===== config.mk =====
export PLATFORM = ihp-sg13g2
export DESIGN_NAME = uart_tx
export DESIGN_NICKNAME = d
export VERILOG_FILES = /design/src/rtl/uart_pkg.sv /design/src/rtl/uart_tx_fifo.sv /design/src/rtl/uart_tx.sv
export SDC_FILE = /design/constraint.sdc
export NUM_CORES = 1
export LEC_CHECK = 0
export ABC_AREA = 1
export BUFFER_PORTS_ARGS = -buffer_cell sg13g2_buf_2
export CAP_MARGIN = 20
export CORE_MARGIN = 24
export CORE_UTILIZATION = 27
export DETAILED_ROUTE_END_ITERATION = 10
export SYNTH_ARGS = -nofsm -noshare
export SYNTH_HDL_FRONTEND = slang
export SYNTH_SLANG_ARGS = --single-unit

===== constraint.sdc =====
create_clock -name clk -period 3.33 [get_ports clk]
set_clock_uncertainty 0.15 [all_clocks]
set_input_delay 0.333 -clock clk [delete_from_list [all_inputs] [get_ports clk]]
set_output_delay 0.333 -clock clk [all_outputs]
set_load 0.1 [all_outputs]

===== src/rtl/uart_pkg.sv =====
// Shared UART constants, frame timing helper and transmitter state type.
package uart_pkg;

  localparam int unsigned DATA_BITS  = 8;
  // 8N1 frame: start, eight data bits, stop.
  localparam int unsigned FRAME_BITS = 10;

  typedef enum logic [1:0] {
    IDLE,
    START,
    DATA,
    STOP
  } uart_tx_state_t;

  // Clock cycles per serial bit; integer division, shared with the receiver.
  function automatic int unsigned cycles_per_bit(input int unsigned clk_freq,
                                                 input int unsigned baud);
    return clk_freq / baud;
  endfunction

endpackage


===== src/rtl/uart_tx_fifo.sv =====
// First-word fall-through byte FIFO feeding the transmit shifter.
module uart_tx_fifo #(
  parameter int unsigned FIFO_DEPTH = 4
) (
  input  logic       clk,
  input  logic       rst,
  input  logic       push,
  input  logic [7:0] din,
  output logic       full,
  input  logic       pop,
  output logic [7:0] dout,
  output logic       empty
);

  localparam int unsigned PTR_W = (FIFO_DEPTH > 1) ? $clog2(FIFO_DEPTH) : 1;
  localparam int unsigned CNT_W = PTR_W + 1;

  logic [7:0]       mem [FIFO_DEPTH];
  logic [PTR_W-1:0] wr_ptr_q, rd_ptr_q;
  logic [CNT_W-1:0] count_q;
  logic             do_push, do_pop;

  assign full  = (count_q == CNT_W'(FIFO_DEPTH));
  assign empty = (count_q == '0);
  assign dout  = mem[rd_ptr_q];

  // A pop in the same cycle frees a slot, so a push while full still lands.
  assign do_push = push && (!full || pop);
  assign do_pop  = pop && !empty;

  // Pointer and occupancy bookkeeping; power-of-two depth lets pointers wrap freely.
  always_ff @(posedge clk) begin
    if (rst) begin
      wr_ptr_q <= '0;
      rd_ptr_q <= '0;
      count_q  <= '0;
    end else begin
      if (do_push) wr_ptr_q <= wr_ptr_q + 1'b1;
      if (do_pop)  rd_ptr_q <= rd_ptr_q + 1'b1;
      case ({do_push, do_pop})
        2'b10:   count_q <= count_q + 1'b1;
        2'b01:   count_q <= count_q - 1'b1;
        default: count_q <= count_q;
      endcase
    end
  end

  // Storage array; contents are don't-care while empty so no reset is needed.
  always_ff @(posedge clk) begin
    if (do_push) mem[wr_ptr_q] <= din;
  end

endmodule


===== src/rtl/uart_tx.sv =====
// 8N1 UART transmitter: valid/ready byte intake, small FIFO, LSB-first shifter.
module uart_tx #(
  parameter int unsigned CLK_FREQ   = 12_000_000,
  parameter int unsigned BAUD_RATE  = 115200,
  parameter int unsigned FIFO_DEPTH = 4
) (
  input  logic       clk,
  input  logic       rst,
  input  logic [7:0] data,
  input  logic       valid,
  output logic       ready,
  output logic       tx,
  output logic       busy
);

  import uart_pkg::*;

  localparam int unsigned CPB   = cycles_per_bit(CLK_FREQ, BAUD_RATE);
  localparam int unsigned CNT_W = ($clog2(CPB) > 0) ? $clog2(CPB) : 1;
  localparam logic [CNT_W-1:0] CNT_LAST = CNT_W'(CPB - 1);

  uart_tx_state_t   state_q, state_d;
  logic [CNT_W-1:0] cnt_q, cnt_d;
  logic [2:0]       bit_idx_q, bit_idx_d;
  logic [7:0]       shift_q, shift_d;
  logic             tx_q, tx_d;

  logic       fifo_push, fifo_pop, fifo_full, fifo_empty;
  logic [7:0] fifo_dout;
  logic       bit_end;

  assign ready     = !fifo_full;
  assign fifo_push = valid && ready;
  assign tx        = tx_q;
  assign busy      = (state_q != IDLE) || !fifo_empty;
  assign bit_end   = (cnt_q == CNT_LAST);

  uart_tx_fifo #(
    .FIFO_DEPTH(FIFO_DEPTH)
  ) u_fifo (
    .clk  (clk),
    .rst  (rst),
    .push (fifo_push),
    .din  (data),
    .full (fifo_full),
    .pop  (fifo_pop),
    .dout (fifo_dout),
    .empty(fifo_empty)
  );

  // Shifter next-state: bit timing, byte pops and the next line level.
  always_comb begin
    state_d   = state_q;
    cnt_d     = cnt_q;
    bit_idx_d = bit_idx_q;
    shift_d   = shift_q;
    fifo_pop  = 1'b0;

    unique case (state_q)
      IDLE: begin
        if (!fifo_empty) begin
          fifo_pop = 1'b1;
          shift_d  = fifo_dout;
          cnt_d    = '0;
          state_d  = START;
        end
      end
      START: begin
        if (bit_end) begin
          cnt_d     = '0;
          bit_idx_d = '0;
          state_d   = DATA;
        end else begin
          cnt_d = cnt_q + 1'b1;
        end
      end
      DATA: begin
        if (bit_end) begin
          cnt_d   = '0;
          shift_d = {1'b0, shift_q[7:1]};
          if (bit_idx_q == 3'(DATA_BITS - 1)) begin
            state_d = STOP;
          end else begin
            bit_idx_d = bit_idx_q + 1'b1;
          end
        end else begin
          cnt_d = cnt_q + 1'b1;
        end
      end
      STOP: begin
        if (bit_end) begin
          cnt_d = '0;
          // Chain straight into the next frame so queued bytes leave no idle gap.
          if (!fifo_empty) begin
            fifo_pop = 1'b1;
            shift_d  = fifo_dout;
            state_d  = START;
          end else begin
            state_d = IDLE;
          end
        end else begin
          cnt_d = cnt_q + 1'b1;
        end
      end
      default: state_d = IDLE;
    endcase

    // Line level derived from the upcoming state keeps tx a clean register output.
    case (state_d)
      START:   tx_d = 1'b0;
      DATA:    tx_d = shift_d[0];
      default: tx_d = 1'b1;
    endcase
  end

  // Shifter state register; reset drops any frame in flight and idles the line.
  always_ff @(posedge clk) begin
    if (rst) begin
      state_q   <= IDLE;
      cnt_q     <= '0;
      bit_idx_q <= '0;
      shift_q   <= '0;
      tx_q      <= 1'b1;
    end else begin
      state_q   <= state_d;
      cnt_q     <= cnt_d;
      bit_idx_q <= bit_idx_d;
      shift_q   <= shift_d;
      tx_q      <= tx_d;
    end
  end

endmodule


== Word-level counts from Yosys, hierarchy flattened ==
Memory sizes are Yosys's and may differ from the RTL's. A register that Yosys moved wholly into a read port is not among the register bits.
Cells that the tools add are included.

* Memories: 1
* Memory bits (writable): 32
* Register bits: 28

{| class="wikitable"
|+ Memories
! memory !! words !! width !! rd ports !! clocked after memory_dff !! wr ports !! line !! text
|-
| u_fifo.mem || 4 || 8 || 1 || 1 || 1 || uart_tx_fifo.sv:18 || <nowiki>logic [7:0] mem [FIFO_DEPTH];</nowiki>
|}

* Muxes and demuxes: 27
* Reduce and logical (&&, ||, !) cells: 16
* Eq/ne operators: 15
* $add $sub $neg: 6

{| class="wikitable"
|+ Operators by type and width
! kind !! number
|-
| 8-bit 2-to-1 mux || 3
|-
| 8-bit case mux with 3 select lines || 1
|-
| 2-bit 2-to-1 mux || 7
|-
| 7-bit 2-to-1 mux || 2
|-
| 7-bit case mux with 2 select lines || 1
|-
| 3-bit case mux with 2 select lines || 2
|-
| 2-bit inequality test, second input constant || 5
|-
| 3-bit 2-to-1 mux || 3
|-
| 2-bit == test, second input constant || 4
|-
| 2-bit case mux with 4 select lines || 1
|-
| 7-bit by 1-bit adder with 7-bit output, second input constant || 1
|-
| 7-bit == test, second input constant || 1
|-
| 3-bit by 1-bit adder with 3-bit output, second input constant || 2
|-
| 2-bit by 1-bit == test with 1-bit output, second input constant || 3
|-
| 3-bit == test, second input constant || 2
|-
| 2-bit nonzero test || 3
|-
| 1-bit 2-to-1 mux || 5
|-
| 2-bit by 1-bit adder with 2-bit output, second input constant || 2
|-
| 1-bit case mux with 2 select lines || 2
|-
| 4-bit AND reduction || 1
|-
| 1-bit logical AND || 3
|-
| 3-bit logical NOT || 1
|-
| 3-bit AND reduction || 1
|-
| 3-bit nonzero test || 1
|-
| other kinds (5) || 7
|}

== Longest topological paths before layout ==
Gate-level depths: netlist of run 1.

* Depth after elaboration: 8
* Mapped depth: 10

== Hierarchy ==
A second synthesis of run 1 with hierarchy kept.

* Cells, all modules: 387
* Area, all modules: 5,978.1 µm²

{| class="wikitable"
|+ Modules (own cells, without submodules)
! module !! cells an instance !! area each (µm²) !! instances !! seq. area each (µm²)
|-
| uart_tx_fifo || 218 || 3,692.0 || 1 || 2,008.5
|-
| uart_tx || 169 || 2,286.1 || 1 || 1,028.8
|}

== Worst setup path after synthesis of run 1 ==
OpenSTA, ideal clock, no wires.

* Path kind: reg2reg
* Start point: register u_fifo.count_q[0]
* End point: memory u_fifo.mem[0][5]
* Buffers on the path: 2
* Data required time: 3.054 ns
* Stages on the path, launching flop included: 10
* Setup slack: 1.628 ns
* Arrival: 1.425 ns
* Setup time: 0.126 ns
* Path through: dfrbpq_1 -> nor2_1 -> nand2_1 -> nand2_1 -> inv_1 -> nand3_1 -> buf_2 -> buf_8 -> nand2_1 -> o21ai_1

* Elaborated cells between the ends (all ways): 11
* Those cells by class: eq/ne (1); mux (5); reduce/logical (5)

{| class="wikitable"
|+ RTL lines
! element !! line !! text
|-
| start: declaration || uart_tx_fifo.sv:20 || <nowiki>logic [CNT_W-1:0] count_q;</nowiki>
|-
| start signal: assignment || uart_tx_fifo.sv:41 || <nowiki>2'b10: count_q <= count_q + 1'b1;</nowiki>
|-
| start signal: assignment || uart_tx_fifo.sv:42 || <nowiki>2'b01: count_q <= count_q - 1'b1;</nowiki>
|-
| start signal: assignment || uart_tx_fifo.sv:43 || <nowiki>default: count_q <= count_q;</nowiki>
|-
| 3-bit == test (*) || uart_tx_fifo.sv:23 || <nowiki>assign full = (count_q == CNT_W'(FIFO_DEPTH));</nowiki>
|-
| 1-bit logical NOT (*) || uart_tx.sv:32 || <nowiki>assign ready = !fifo_full;</nowiki>
|-
| via ready || uart_tx.sv:11 || <nowiki>output logic ready,</nowiki>
|-
| 1-bit logical AND or 1-bit logical OR (tied branches) || uart_tx.sv:33, uart_tx_fifo.sv:28 ||
|-
| 1-bit logical AND (*) || uart_tx_fifo.sv:28 || <nowiki>assign do_push = push && (!full || pop);</nowiki>
|-
| 1-bit 2-to-1 mux (*) || uart_tx_fifo.sv:50 || <nowiki>if (do_push) mem[wr_ptr_q] <= din;</nowiki>
|-
| 1-bit 2-to-1 mux (not written as such) (*) || uart_tx_fifo.sv:50 ||
|-
| end: declaration || uart_tx_fifo.sv:18 ||
|}

The timed path passes the listed nets; every way through them passes the cells marked *.

== Final worst setup path of run 1 ==
* Start point: register u_fifo.count_q[0]
* End point: output busy

* Longest elaborated chain between the ends: 3

{| class="wikitable"
|+ RTL lines
! element !! line !! text
|-
| 3-bit logical NOT || uart_tx_fifo.sv:24 || <nowiki>assign empty = (count_q == '0);</nowiki>
|-
| 1-bit logical NOT || uart_tx.sv:35 || <nowiki>assign busy = (state_q != IDLE) || !fifo_empty;</nowiki>
|-
| 1-bit logical OR || uart_tx.sv:35 ||
|-
| end: declaration || uart_tx.sv:13 || <nowiki>output logic busy</nowiki>
|}

Every way passes these cells.

==> parameters.txt, run 1 <==
Parameter                              Value

Drt
  Total length of routed wires ... 9110 um
  Wire length on Metal3 ... around 4000 um
  Uppermost routed layer ... Metal4
  Mean routed wirelength per cell ... 19.2 um
  Remaining routing DRC violations ... 0
  Detailed router's first-iteration violation count ... between 90 and 100
  DRT Pass-1 Iters ... 4
  Avg Vias per Cell ... 5.47
  Residual antenna-violating net count after detailed routing ... 0
  WL Metal2 ... between 4000 and 5000 um
  Total number of vias ... 2596
  Metal4 Routed Length ... 166 um

Floorplanning
  Die area ... 37100 um^2
  Initial Utilization ... 0.279
  Number of placement rows ... 37
  Die span in y ... 193 um
  Tap Count ... 0
  Die width ... roughly 190 um
  Core area ... 20200 um^2
  I/O Pins ... 14

Placement
  Estimated wirelength of the detail-placed design ... 6890 um
  Global placement routability congestion ... 0.451
  Number of I/O port buffers ... 13

Global routing
  Overall routing resource usage ... 0.0361
  Overflow after GRT ... 0
  Largest net degree at the start of global routing ... 17
  Antenna violations before repair ... 0
  Number of global-route vias before repair ... around 2600
  Wire length of the first global-routing pass ... 15200 um

Power and ir drop
  Pwr per Cell Area ... 455 nW/um^2
  Leakage power of the design ... 861 nW
  Peak ir drop on the vdd network ... 3810 uV

Critical path
  Largest delay share family, worst path ... simple AND/OR/NAND/NOR gates
  Data arrival time of the critical path ... between 1000 and 1500 ps
  R2R Path Start ... u_fifo.count_q[0]
  Slowest-stage cell, CP ... sg13g2_nor3_2
  Type of element capturing the critical path ... primary output
  Buffering stage count on the worst path with inverters included ... 3
  Worst setup slack for register-to-register paths ... 1710 ps
  Crit path launch type ... flop
  Startpoint of the worst setup timing path ... u_fifo.count_q[0]
  Worst r2r path cells ... 9
  Required time reported for the critical path endpoint ... roughly 2900 ps
  Worst reg2reg path endpoint ... u_fifo.mem[2][6]
  Largest stage delay, worst path ... 320 ps
  Critical path type ... reg2out
  Cell-by-cell trace of the critical path ... nor3_2, inv_4, nor2_2, inv_2, buf_2
  Max Fanout on Critical Path ... 8

Yosys
  Multiplexer share of the synthesized area ... 0.00322
  Simple-Gate Fraction of Synth Area ... 0.220
  Post-synthesis xor/xnor area fraction ... 0.00772
  Gate count after technology mapping ... 376
  Dominant combinational cell family by area after synthesis ... simple AND/OR/NAND/NOR gates
  Cell area after synthesis ... 5640 um^2
  Biggest area contributors in the synthesized netlist ... sg13g2_dfrbpq_1 (54%), sg13g2_o21ai_1 (9.2%), sg13g2_nand2_1 (8.4%), sg13g2_a21oi_1 (5.8%), sg13g2_nor2_1 (4.4%)
  Dominant cell type by area after synthesis ... sg13g2_dfrbpq_1
  Total of warnings raised by yosys ... 1
  Seq cells post-synth ... 62
  Avg Inst Size Synth ... 15.0 um^2
  Compound-gate portion of the synthesized area ... 0.155
  Post-synth top area share ... 0.538
  Part of the Yosys area used for sequential elements ... 0.538
  Number of distinct library cells after synthesis ... 27

CTS
  Clock tree from TritonCTS ... done
  Total of cells resized after clock tree synthesis ... 0
  Worst-path clk slew ... about 30 ps
  Buffer count from post-CTS setup fixing ... 0
  Clock buffers created by TritonCTS ... 17
  Later-pin clock latency in the skew report ... a little under 300 ps
  Library cell used as clock root buffer ... sg13g2_buf_8
  Number of hold-repair buffers added at the cts stage ... 0
  Clock H-tree levels ... 4
  Buffer depth of the longest clock path ... 2
  Number of clock sinks ... 62

STA
  Unrepaired setup endpoints after global routing ... false
  Maximum achievable frequency ... 558 MHz
  Pins over their fanout limit ... 1
  Count of final hold-check violations ... 0
  Sum of negative setup slack ... 0 ps
  Number of endpoints failing setup at the final stage ... 0
  Pin slew with the least headroom to its limit ... 346 ps
  Max-slew violations ... 0
  Relative slew slack ... 0.862
  Period utilization ... 0.538
  Crit path time final ... 1790 ps

Worst hold path
  Type of the most critical hold path ... in2reg
  Hold Path End ... cnt_q[3]
  Hold Path Origin ... rst
  Cell depth of the worst min-delay path ... 2

Cells and area
  Most common library cell in the layout ignoring fill and taps ... sg13g2_nand2_1
  Core occupancy in the finished layout ... 0.344
  Area taken by flip-flops and latches ... 3040 um^2
  Antenna cell count ... 0
  Fill count ... 1325
  Footprint of the multi-input gates ... 2180 um^2
  Fraction of final layout cells with drive strength greater than 1 ... 0.0968
  Layout overhead on the synthesized area ... 23.2%
  Most frequent cells in the layout ... sg13g2_nand2_1 (65), sg13g2_dfrbpq_1 (62), sg13g2_tiehi (62)
  Final nets ... just under 500

Job
  Max-cap violations ... 0

Outcome
  Violations in the final reports ... fanout limit
  Run status ... complete, but fails checks
[worst max-delay path by stage]
stage                     slack, ps               end  depth (start not counted)
after global placement         1740  u_fifo.mem[2][2]                          7
final                          1540              busy                          5
after CTS                      1530              busy                          5
after detailed placement       1720  u_fifo.mem[2][6]                          8
after floorplan                1630  u_fifo.mem[0][5]                          9
after global routing           1420              busy                          5
[worst reg2reg max path: stages, from the launching register on]
cell and delay, ps:
sg13g2_dfrbpq_1 240, sg13g2_nor2_1 80, sg13g2_nand2_1 50, sg13g2_nand2_1 150, sg13g2_inv_1 160, sg13g2_nand3_1 180
sg13g2_buf_1 190, sg13g2_buf_1 170, sg13g2_nand2_1 70, sg13g2_o21ai_1 60
[registers in the layout (all words and copies together), names as in the netlist, named ones only]
name	flops
bit_idx_q	3
state_q	2
shift_q	8
cnt_q	7
u_fifo.count_q	3
u_fifo.mem	32
tx	1
u_fifo.rd_ptr_q	2
u_fifo.wr_ptr_q	2
[where the power goes]
part           total [mW]  switching (mW)  internal, mW
sequential           1.50           0.107          1.39
clock               0.990           0.270         0.719
combinational       0.678           0.446         0.233
total                3.17           0.822          2.34
[per-stage QoR]
step                      power [mW]  cells  setup WS (ps)  instance area [um^2]  hold WS [ps]
after floorplan                 2.01    437           1630                  6090           114
after global placement          2.16    456           1740                  6190           129
after detailed placement        2.18    456           1720                  6190           133
after CTS                       3.19    475           1530                  6950          83.6
after global routing            3.32    475           1420                  6950          88.1
final                           3.17    475           1540                  6950          91.7
[synth_stat cells]
master and n:
sg13g2_a21oi_1 36, sg13g2_a22oi_1 3, sg13g2_and2_1 1, sg13g2_and3_1 2, sg13g2_buf_1 4, sg13g2_buf_2 4
sg13g2_buf_4 2, sg13g2_buf_8 2, sg13g2_dfrbpq_1 62, sg13g2_inv_1 45, sg13g2_inv_2 3, sg13g2_inv_4 1
sg13g2_mux2_1 1, sg13g2_nand2_1 65, sg13g2_nand2_2 8, sg13g2_nand2b_1 1, sg13g2_nand3_1 16, sg13g2_nand4_1 1
sg13g2_nor2_1 34, sg13g2_nor2_2 2, sg13g2_nor2b_1 7, sg13g2_nor3_1 13, sg13g2_nor3_2 2, sg13g2_o21ai_1 57
sg13g2_tiehi 1, sg13g2_xnor2_1 1, sg13g2_xor2_1 2
[final cells by class]
class | instances | area share
Inverter | 49 | 0.0399
Timing Repair Buffer | 31 | 0.0358
Multi-Input combinational cell | 252 | 0.313
Tie cell | 62 | 0.0647
Clock buffer | 17 | 0.108
Sequential cell | 62 | 0.437
Clock inverter | 2 | 0.00157
[per-layer routing]
layer   GRT usage  vias to the layer above
Metal5          0                        -
Metal1          -                     1410
Metal4          0                        0
Metal2     0.0884                     1144
Metal3     0.0590                       42
[logic make-up (layout without fill, tap and decap cells)]
family / count (synthesis) / after routing
and+or+nand+nor: 152 / 152
AOI/OAI and AO/OA: 96 / 96
DFF: 62 / 62
buffers and inverters: 61 / 99
xor gates and xnor gates: 3 / 3
other: 1 / 62
muxes: 1 / 1
Power figures use the tool's default switching activity.
==> run 2: changes to the inputs <==
==> constraint.sdc (replaced) <==
create_clock -name clk -period 1.9 [get_ports clk]
set_clock_uncertainty 0.15 [all_clocks]
set_input_delay 0.19 -clock clk [delete_from_list [all_inputs] [get_ports clk]]
set_output_delay 0.19 -clock clk [all_outputs]
set_load 0.1 [all_outputs]
==> parameters.txt, run 2 (synthesis results as in run 1) <==
Parameter                              Value

Power and ir drop
  Sequential Power Share ... 0.473 (about the same)
  Net Sw Power ... 1.44 mW (was 0.822 mW)
  Peak ir drop on the vdd network ... 11500 uV (was 3810 uV)
  Leakage power of the design ... 856 nW (was 861 nW)
  Proportion of power drawn by combinational gates ... 0.215 (was 0.214)
  Part of the power in the clock network ... 0.312 (was 0.313)
  Pwr per Cell Area ... 783 nW/um^2 (was 455 nW/um^2)
  Switching share of power ... 0.259 (was 0.260)
  Internal Pwr Total ... 4.11 mW (was 2.34 mW)

CTS
  Total of cells resized after clock tree synthesis ... 0 (unchanged)
  Library cell used as clock root buffer ... sg13g2_buf_8 (unchanged)
  Clock H-tree levels ... 4 (unchanged)
  Number of clock sinks ... 62 (unchanged)
  Worst-path clk slew ... 30 ps (about the same)
  Clock tree from TritonCTS ... done (unchanged)
  Buffer depth of the longest clock path ... 2 (unchanged)
  Later-pin clock latency in the skew report ... 290 ps (about the same)
  Clock buffers created by TritonCTS ... 17 (unchanged)

STA
  Pin slew with the least headroom to its limit ... 329 ps (was 346 ps)
  Max-slew violations ... 0 (unchanged)
  Count of final hold-check violations ... 0 (unchanged)
  Crit path time final ... 1640 ps
  Maximum achievable frequency ... approximately 610 MHz
  Number of endpoints failing setup at the final stage ... 0 (unchanged)
  Relative slew slack ... 0.869 (was 0.862)
  Pins over their fanout limit ... 1 (unchanged)
  Period utilization ... 0.862
  Sum of negative setup slack ... 0 ps (unchanged)
  Unrepaired setup endpoints after global routing ... false (unchanged)

Critical path
  Required time reported for the critical path endpoint ... 1560 ps (was 2850 ps)
  Crit path launch type ... flop (unchanged)
  Type of element capturing the critical path ... primary output (unchanged)
  Max Fanout on Critical Path ... 8 (unchanged)
  Critical path type ... reg2out (unchanged)
  Data arrival time of the critical path ... 1300 ps (was 1310 ps)

Outcome
  Violations in the final reports ... fanout limit (unchanged)
  Run status ... complete, but fails checks (unchanged)

Cells and area
  Register name with the most flops ... u_fifo.mem (unchanged)
  Biggest registers after layout ... u_fifo.mem x32, shift_q x8, cnt_q x7 (unchanged)
  Final nets ... 494 (was 486)
  Antenna cell count ... 0 (unchanged)
  Fill count ... 1322 (was 1325)
  Core occupancy in the finished layout ... 0.351 (was 0.344)
  Flip-flop count of the largest register, all copies and words added ... 32 (unchanged)
  Fraction of final layout cells with drive strength greater than 1 ... 0.0952 (was 0.0968)
  Most frequent cells in the layout ... sg13g2_nand2_1 (65), sg13g2_dfrbpq_1 (62), sg13g2_tiehi (62) (unchanged)
  Layout overhead on the synthesized area ... 25.5% (was 23.2%)
  Most common library cell in the layout ignoring fill and taps ... sg13g2_nand2_1 (unchanged)

Global routing
  Antenna violations before repair ... 0 (unchanged)
  Wire length of the first global-routing pass ... 15100 um (was 15200 um)
  Number of global-route vias before repair ... 2594 (was 2587)
  Largest net degree at the start of global routing ... 17 (unchanged)
  Overflow after GRT ... 0 (unchanged)
  Overall routing resource usage ... 0.0359 (was 0.0361)

Job
  Max-cap violations ... 0 (unchanged)

Worst hold path
  Type of the most critical hold path ... in2reg (unchanged)

Drt
  Detailed router's first-iteration violation count ... 94 (was 93)
  Total number of vias ... 2567 (was 2596)
  Mean routed wirelength per cell ... 19.0 um (was 19.2 um)
  Residual antenna-violating net count after detailed routing ... 0 (unchanged)
  Total length of routed wires ... 9150 um (was 9110 um)
  Avg Vias per Cell ... 5.31 (was 5.47)
  Remaining routing DRC violations ... 0 (unchanged)
  DRT Pass-1 Iters ... 4 (unchanged)

Placement
  Global placement routability congestion ... 0.451 (about the same)
  Estimated wirelength of the detail-placed design ... 6940 um (was 6890 um)
  Number of I/O port buffers ... 13 (unchanged)

Floorplanning
  I/O Pins ... 14 (unchanged)
  Number of placement rows ... 37 (unchanged)
  Die area ... 37100 um^2 (unchanged)
  Initial Utilization ... 0.279 (unchanged)
  Die width ... 193 um (unchanged)
  Core area ... 20200 um^2 (unchanged)
  Die span in y ... 193 um (unchanged)
  Tap Count ... 0 (unchanged)
## run 2: cell count changes in the layout (fill, tap and decap cells not counted)
cell | before | now
sg13g2_dlygate4sd3_1 | 0 | 8
## run 2: per-layer routing
metal   vias up  global-route usage  wire (um)
Metal5        -                   0          0
Metal4        0                   0         97
Metal3       30              0.0569       4000
Metal2     1108              0.0904       5060
Metal1     1429                   -          -
## run 2: layout make-up
cell class / count / area, um^2 / share of cell area
Multi-Input combinational cell: 252 / 2180 / 0.308
Inverter: 49 / 278 / 0.0392
Sequential cell: 62 / 3040 / 0.429
Timing Repair Buffer: 39 / 379 / 0.0535
Tie cell: 62 / 450 / 0.0635
Clock buffer: 17 / 749 / 0.106
Clock inverter: 2 / 10.9 / 0.00154
## run 2: path summary, 6_finish.rpt
path,from,to,slack [ps],depth (start not counted)
hold reg to reg,u_fifo.mem[0][3],u_fifo.mem[0][3],140,2
setup reg to reg,u_fifo.count_q[0],u_fifo.mem[0][4],340,7
hold / removal,data[6],u_fifo.mem[3][6],7,3
setup / recovery,u_fifo.count_q[0],busy,260,5
## run 2: what timing repair did
| item | 4_1_cts | 5_1_grt |
|---|---|---|
| hold buffers | 8 | 0 |
| hold endpoints to repair | 19 | 0 |
| setup buffers | 0 | 0 |
## run 2: critical path, cell delays in order, from the launching register on
cell and delay, ps:
sg13g2_dfrbpq_1 230, sg13g2_nor3_2 310, sg13g2_inv_4 70, sg13g2_nor2_2 130, sg13g2_inv_2 70, sg13g2_buf_2 200
## run 2: power groups by stage
stage | logic, mW | clock network (mW) | registers, mW
global route | 1.35 | 1.81 | 2.67
CTS | 1.20 | 1.76 | 2.63
floorplan | 0.926 | 0 | 2.60
finish | 1.19 | 1.73 | 2.62
detailed placement | 1.18 | 0 | 2.64
global placement | 1.15 | 0 | 2.63
## run 2: stage by stage
step                      power, mW  cells  setup slack, ps  instance area [um^2]  hold WS [ps]
after floorplan                3.53    437              198                  6090           114
after global placement         3.78    456              486                  6190           128
after detailed placement       3.82    456              366                  6190           128
after CTS                      5.59    483              243                  7080          1.33
after global routing           5.84    483              164                  7080          1.35
final                          5.55    483              261                  7080          6.60
==> run 3: changes to the inputs <==
--- a/config.mk
+++ b/config.mk
@@ -8,9 +8,10 @@
 export ABC_AREA = 1
 export BUFFER_PORTS_ARGS = -buffer_cell sg13g2_buf_2
 export CAP_MARGIN = 20
-export CORE_MARGIN = 24
+export CORE_MARGIN = 35
 export CORE_UTILIZATION = 27
 export DETAILED_ROUTE_END_ITERATION = 10
 export SYNTH_ARGS = -nofsm -noshare
 export SYNTH_HDL_FRONTEND = slang
+export SYNTH_HIERARCHICAL = 1
 export SYNTH_SLANG_ARGS = --single-unit
==> parameters.txt, run 3 <==
Parameter                              Value

Yosys
  Most instantiated cells after synthesis ... sg13g2_nand2_1 (71), sg13g2_dfrbpq_1 (62), sg13g2_a21oi_1 (50) (was sg13g2_nand2_1 (65), sg13g2_dfrbpq_1 (62), sg13g2_o21ai_1 (57))
  Number of distinct library cells after synthesis ... 27 (unchanged)
  Dominant cell type by area after synthesis ... sg13g2_dfrbpq_1 (unchanged)
  Total of warnings raised by yosys ... 4 (was 1)
  Gate count after technology mapping ... 387 (was 376)
  Part of the Yosys area used for sequential elements ... 0.508 (was 0.538)
  Biggest area contributors in the synthesized netlist ... sg13g2_dfrbpq_1 (51%), sg13g2_nand2_1 (8.6%), sg13g2_a21oi_1 (7.6%), sg13g2_o21ai_1 (6.7%), sg13g2_inv_1 (3.3%) (was sg13g2_dfrbpq_1 (54%), sg13g2_o21ai_1 (9.2%), sg13g2_nand2_1 (8.4%), sg13g2_a21oi_1 (5.8%), sg13g2_nor2_1 (4.4%))
  Avg Inst Size Synth ... 15.4 um^2 (was 15.0 um^2)
  Most common cell in the synthesized netlist ... sg13g2_nand2_1 (unchanged)
  Seq cells post-synth ... 62 (unchanged)
  Post-synth top area share ... 0.508 (was 0.538)
  Primary FF master, synth ... sg13g2_dfrbpq_1 (unchanged)
  Cell area after synthesis ... 5980 um^2 (was 5640 um^2)

CTS
  Buffer count from post-CTS setup fixing ... 0 (unchanged)
  Later-pin clock latency in the skew report ... 290 ps (about the same)
  Clock buffers created by TritonCTS ... 17 (unchanged)
  Number of clock sinks ... 62 (unchanged)
  Buffer depth of the longest clock path ... 2 (unchanged)
  Library cell used as clock root buffer ... sg13g2_buf_8 (unchanged)
  Worst-path clk slew ... 30 ps (about the same)
  Clock tree from TritonCTS ... done (unchanged)
  Clock H-tree levels ... 4 (unchanged)

Global routing
  Number of global-route vias before repair ... 2759 (was 2594)
  Wire length of the first global-routing pass ... 15900 um (was 15100 um)
  Largest net degree at the start of global routing ... 17 (unchanged)
  Overflow after GRT ... 0 (unchanged)
  Overall routing resource usage ... 0.0281 (was 0.0359)
  Antenna violations before repair ... 0 (unchanged)

STA
  Pins over their fanout limit ... 1 (unchanged)
  Sum of negative setup slack ... 0 ps (unchanged)
  Maximum achievable frequency ... 578 MHz (was 610 MHz)
  Period utilization ... 0.910 (was 0.862)
  Unrepaired setup endpoints after global routing ... false (unchanged)
  Number of endpoints failing setup at the final stage ... 0 (unchanged)
  Count of final hold-check violations ... 0 (unchanged)
  Crit path time final ... 1730 ps (was 1640 ps)
  Pin slew with the least headroom to its limit ... 226 ps (was 329 ps)
  Max-slew violations ... 0 (unchanged)
  Relative slew slack ... 0.910 (was 0.869)

Cells and area
  Layout overhead on the synthesized area ... 21.2% (was 25.5%)
  Core occupancy in the finished layout ... 0.340 (was 0.351)
  Most frequent cells in the layout ... sg13g2_nand2_1 (71), sg13g2_dfrbpq_1 (62), sg13g2_tiehi (62) (was sg13g2_nand2_1 (65), sg13g2_dfrbpq_1 (62), sg13g2_tiehi (62))
  Register name with the most flops ... u_fifo/mem (was u_fifo.mem)
  Antenna cell count ... 0 (unchanged)
  Fraction of final layout cells with drive strength greater than 1 ... 0.124 (was 0.0952)
  Final nets ... 504 (was 494)
  Biggest registers after layout ... u_fifo/mem x32, shift_q x8, cnt_q x7 (was u_fifo.mem x32, shift_q x8, cnt_q x7)
  Flip-flop count of the largest register, all copies and words added ... 32 (unchanged)
  Most common library cell in the layout ignoring fill and taps ... sg13g2_nand2_1 (unchanged)

Critical path
  Largest delay share family, worst path ... simple AND/OR/NAND/NOR gates (unchanged)
  Type of element capturing the critical path ... flop (was primary output)
  Slowest-stage cell, CP ... sg13g2_dfrbpq_1 (was sg13g2_nor3_2)
  Worst setup slack for register-to-register paths ... 170 ps (was 340 ps)
  Data arrival time of the critical path ... 1730 ps (was 1300 ps)
  Buffering stage count on the worst path with inverters included ... 4 (was 3)
  Cell-by-cell trace of the critical path ... nor2_2, nand2_1, inv_1, nor2_1, nor2b_1, inv_1, nand3_1, nand2_2, inv_2, nand3_1, buf_2, o21ai_1 (was nor3_2, inv_4, nor2_2, inv_2, buf_2)
  Required time reported for the critical path endpoint ... 1900 ps (was 1560 ps)
  Max Fanout on Critical Path ... 5 (was 8)
  Crit path launch type ... flop (unchanged)
  Largest stage delay, worst path ... 240 ps (was 310 ps)
  Critical path type ... reg2reg (was reg2out)

Drt
  Mean routed wirelength per cell ... 19.5 um (was 19.0 um)
  WL Metal2 ... 5380 um (was 5060 um)
  Detailed router's first-iteration violation count ... 95 (was 94)
  Total number of vias ... 2666 (was 2567)
  Residual antenna-violating net count after detailed routing ... 0 (unchanged)
  DRT Pass-1 Iters ... 4 (unchanged)
  Total length of routed wires ... 9630 um (was 9150 um)
  Avg Vias per Cell ... 5.41 (was 5.31)
  Remaining routing DRC violations ... 0 (unchanged)
  Wire length on Metal3 ... 4070 um (was 4000 um)
  Metal4 Routed Length ... 177 um (was 97 um)
  Uppermost routed layer ... Metal4 (unchanged)

Floorplanning
  Tap Count ... 0 (unchanged)
  Die span in y ... 219 um (was 193 um)
  Initial Utilization ... 0.281 (was 0.279)
  Number of placement rows ... 38 (was 37)
  Die area ... 47900 um^2 (was 37100 um^2)
  Die width ... 219 um (was 193 um)
  I/O Pins ... 14 (unchanged)
  Core area ... 21300 um^2 (was 20200 um^2)

Placement
  Estimated wirelength of the detail-placed design ... 7470 um (was 6940 um)
  Number of I/O port buffers ... 13 (unchanged)
  Global placement routability congestion ... 0.467 (was 0.451)

Power and ir drop
  Pwr per Cell Area ... 714 nW/um^2 (was 783 nW/um^2)
  Proportion of power drawn by combinational gates ... 0.207 (was 0.215)
  Leakage power of the design ... 916 nW (was 856 nW)
  Switching share of power ... 0.248 (was 0.259)
  Part of the power in the clock network ... 0.333 (was 0.312)
  Peak ir drop on the vdd network ... 16500 uV (was 11500 uV)
  Internal Pwr Total ... 3.89 mW (was 4.11 mW)
  Sequential Power Share ... 0.460 (was 0.473)
  Net Sw Power ... 1.28 mW (was 1.44 mW)

Job
  Max-cap violations ... 0 (unchanged)

Outcome
  Run status ... complete, but fails checks (unchanged)
  Violations in the final reports ... fanout limit (unchanged)

Worst hold path
  Type of the most critical hold path ... in2reg (unchanged)
==> run 3: worst reg2reg max path: stages (launching register included) <==
cell	delay (ps)
sg13g2_dfrbpq_1	240
sg13g2_nor2_2	80
sg13g2_nand2_1	70
sg13g2_inv_1	90
sg13g2_nor2_1	100
sg13g2_nor2b_1	140
sg13g2_inv_1	50
sg13g2_nand3_1	70
sg13g2_nand2_2	90
sg13g2_inv_2	60
sg13g2_nand3_1	210
sg13g2_buf_2	160
sg13g2_o21ai_1	100
==> run 3: repair_timing <==
| item | CTS | global route |
|---|---|---|
| endpoints found under the hold margin | 18 | 0 |
| resized for setup | 0 | 2 |
| setup endpoints to repair | 0 | 2 |
| hold buffers | 7 | 0 |
==> run 3: per-layer routing <==
metal	GRT usage	up-vias
Metal1	-	1484
Metal5	0	-
Metal4	0	0
Metal3	0.0466	41
Metal2	0.0678	1141
==> run 3: per-stage QoR <==
| step | power [mW] | setup slack, ps | std cells | hold WS, ps | instance area, um^2 |
|---|---|---|---|---|---|
| final | 5.17 | 170 | 493 | 19.9 | 7250 |
| after global routing | 5.41 | 1.44 | 493 | 18.9 | 7250 |
| after CTS | 5.21 | 161 | 493 | 5.93 | 7240 |
| after detailed placement | 3.45 | 179 | 467 | 128 | 6370 |
| after global placement | 3.43 | 264 | 467 | 125 | 6370 |
| after floorplan | 3.22 | 222 | 447 | 92.7 | 6410 |
==> run 3: cell families (layout without fill, tap and decap cells) <==
| logic type | count (synthesis) | in the layout | synth area share |
|---|---|---|---|
| xor+xnor | 1 | 1 | 0.00243 |
| compound gates | 107 | 107 | 0.168 |
| buf+inv | 56 | 102 | 0.0953 |
| other cells | 2 | 62 | 0.00243 |
| mux | 1 | 1 | 0.00334 |
| flops | 62 | 62 | 0.508 |
| simple gates | 158 | 158 | 0.220 |
==> run 3: power groups by stage <==
| stage | combinational [mW] | sequential, mW | clock, mW |
|---|---|---|---|
| floorplan | 0.846 | 2.37 | 0 |
| global placement | 1.05 | 2.38 | 0 |
| detailed placement | 1.06 | 2.39 | 0 |
| CTS | 1.08 | 2.38 | 1.75 |
| global route | 1.21 | 2.40 | 1.80 |
| finish | 1.07 | 2.38 | 1.72 |
==> run 3: final cells by class <==
cell class	count	area, um^2
Tie cell	62	450
Clock buffer	17	749
Timing Repair Buffer	42	405
Fill cell	1398	14100
Clock inverter	2	10.9
Sequential cell	62	3040
Multi-Input combinational cell	267	2360
Inverter	41	240
==> run 3: final timing paths <==
| kind | start | endpoint | cells after the start |
|---|---|---|---|
| setup / recovery | u_fifo/count_q[0] | u_fifo/mem[3][2] | 12 |
| setup reg to reg | u_fifo/count_q[0] | u_fifo/mem[3][2] | 12 |
| hold / removal | data[0] | u_fifo/mem[0][0] | 3 |
| hold reg to reg | cnt_q[6] | cnt_q[6] | 1 |
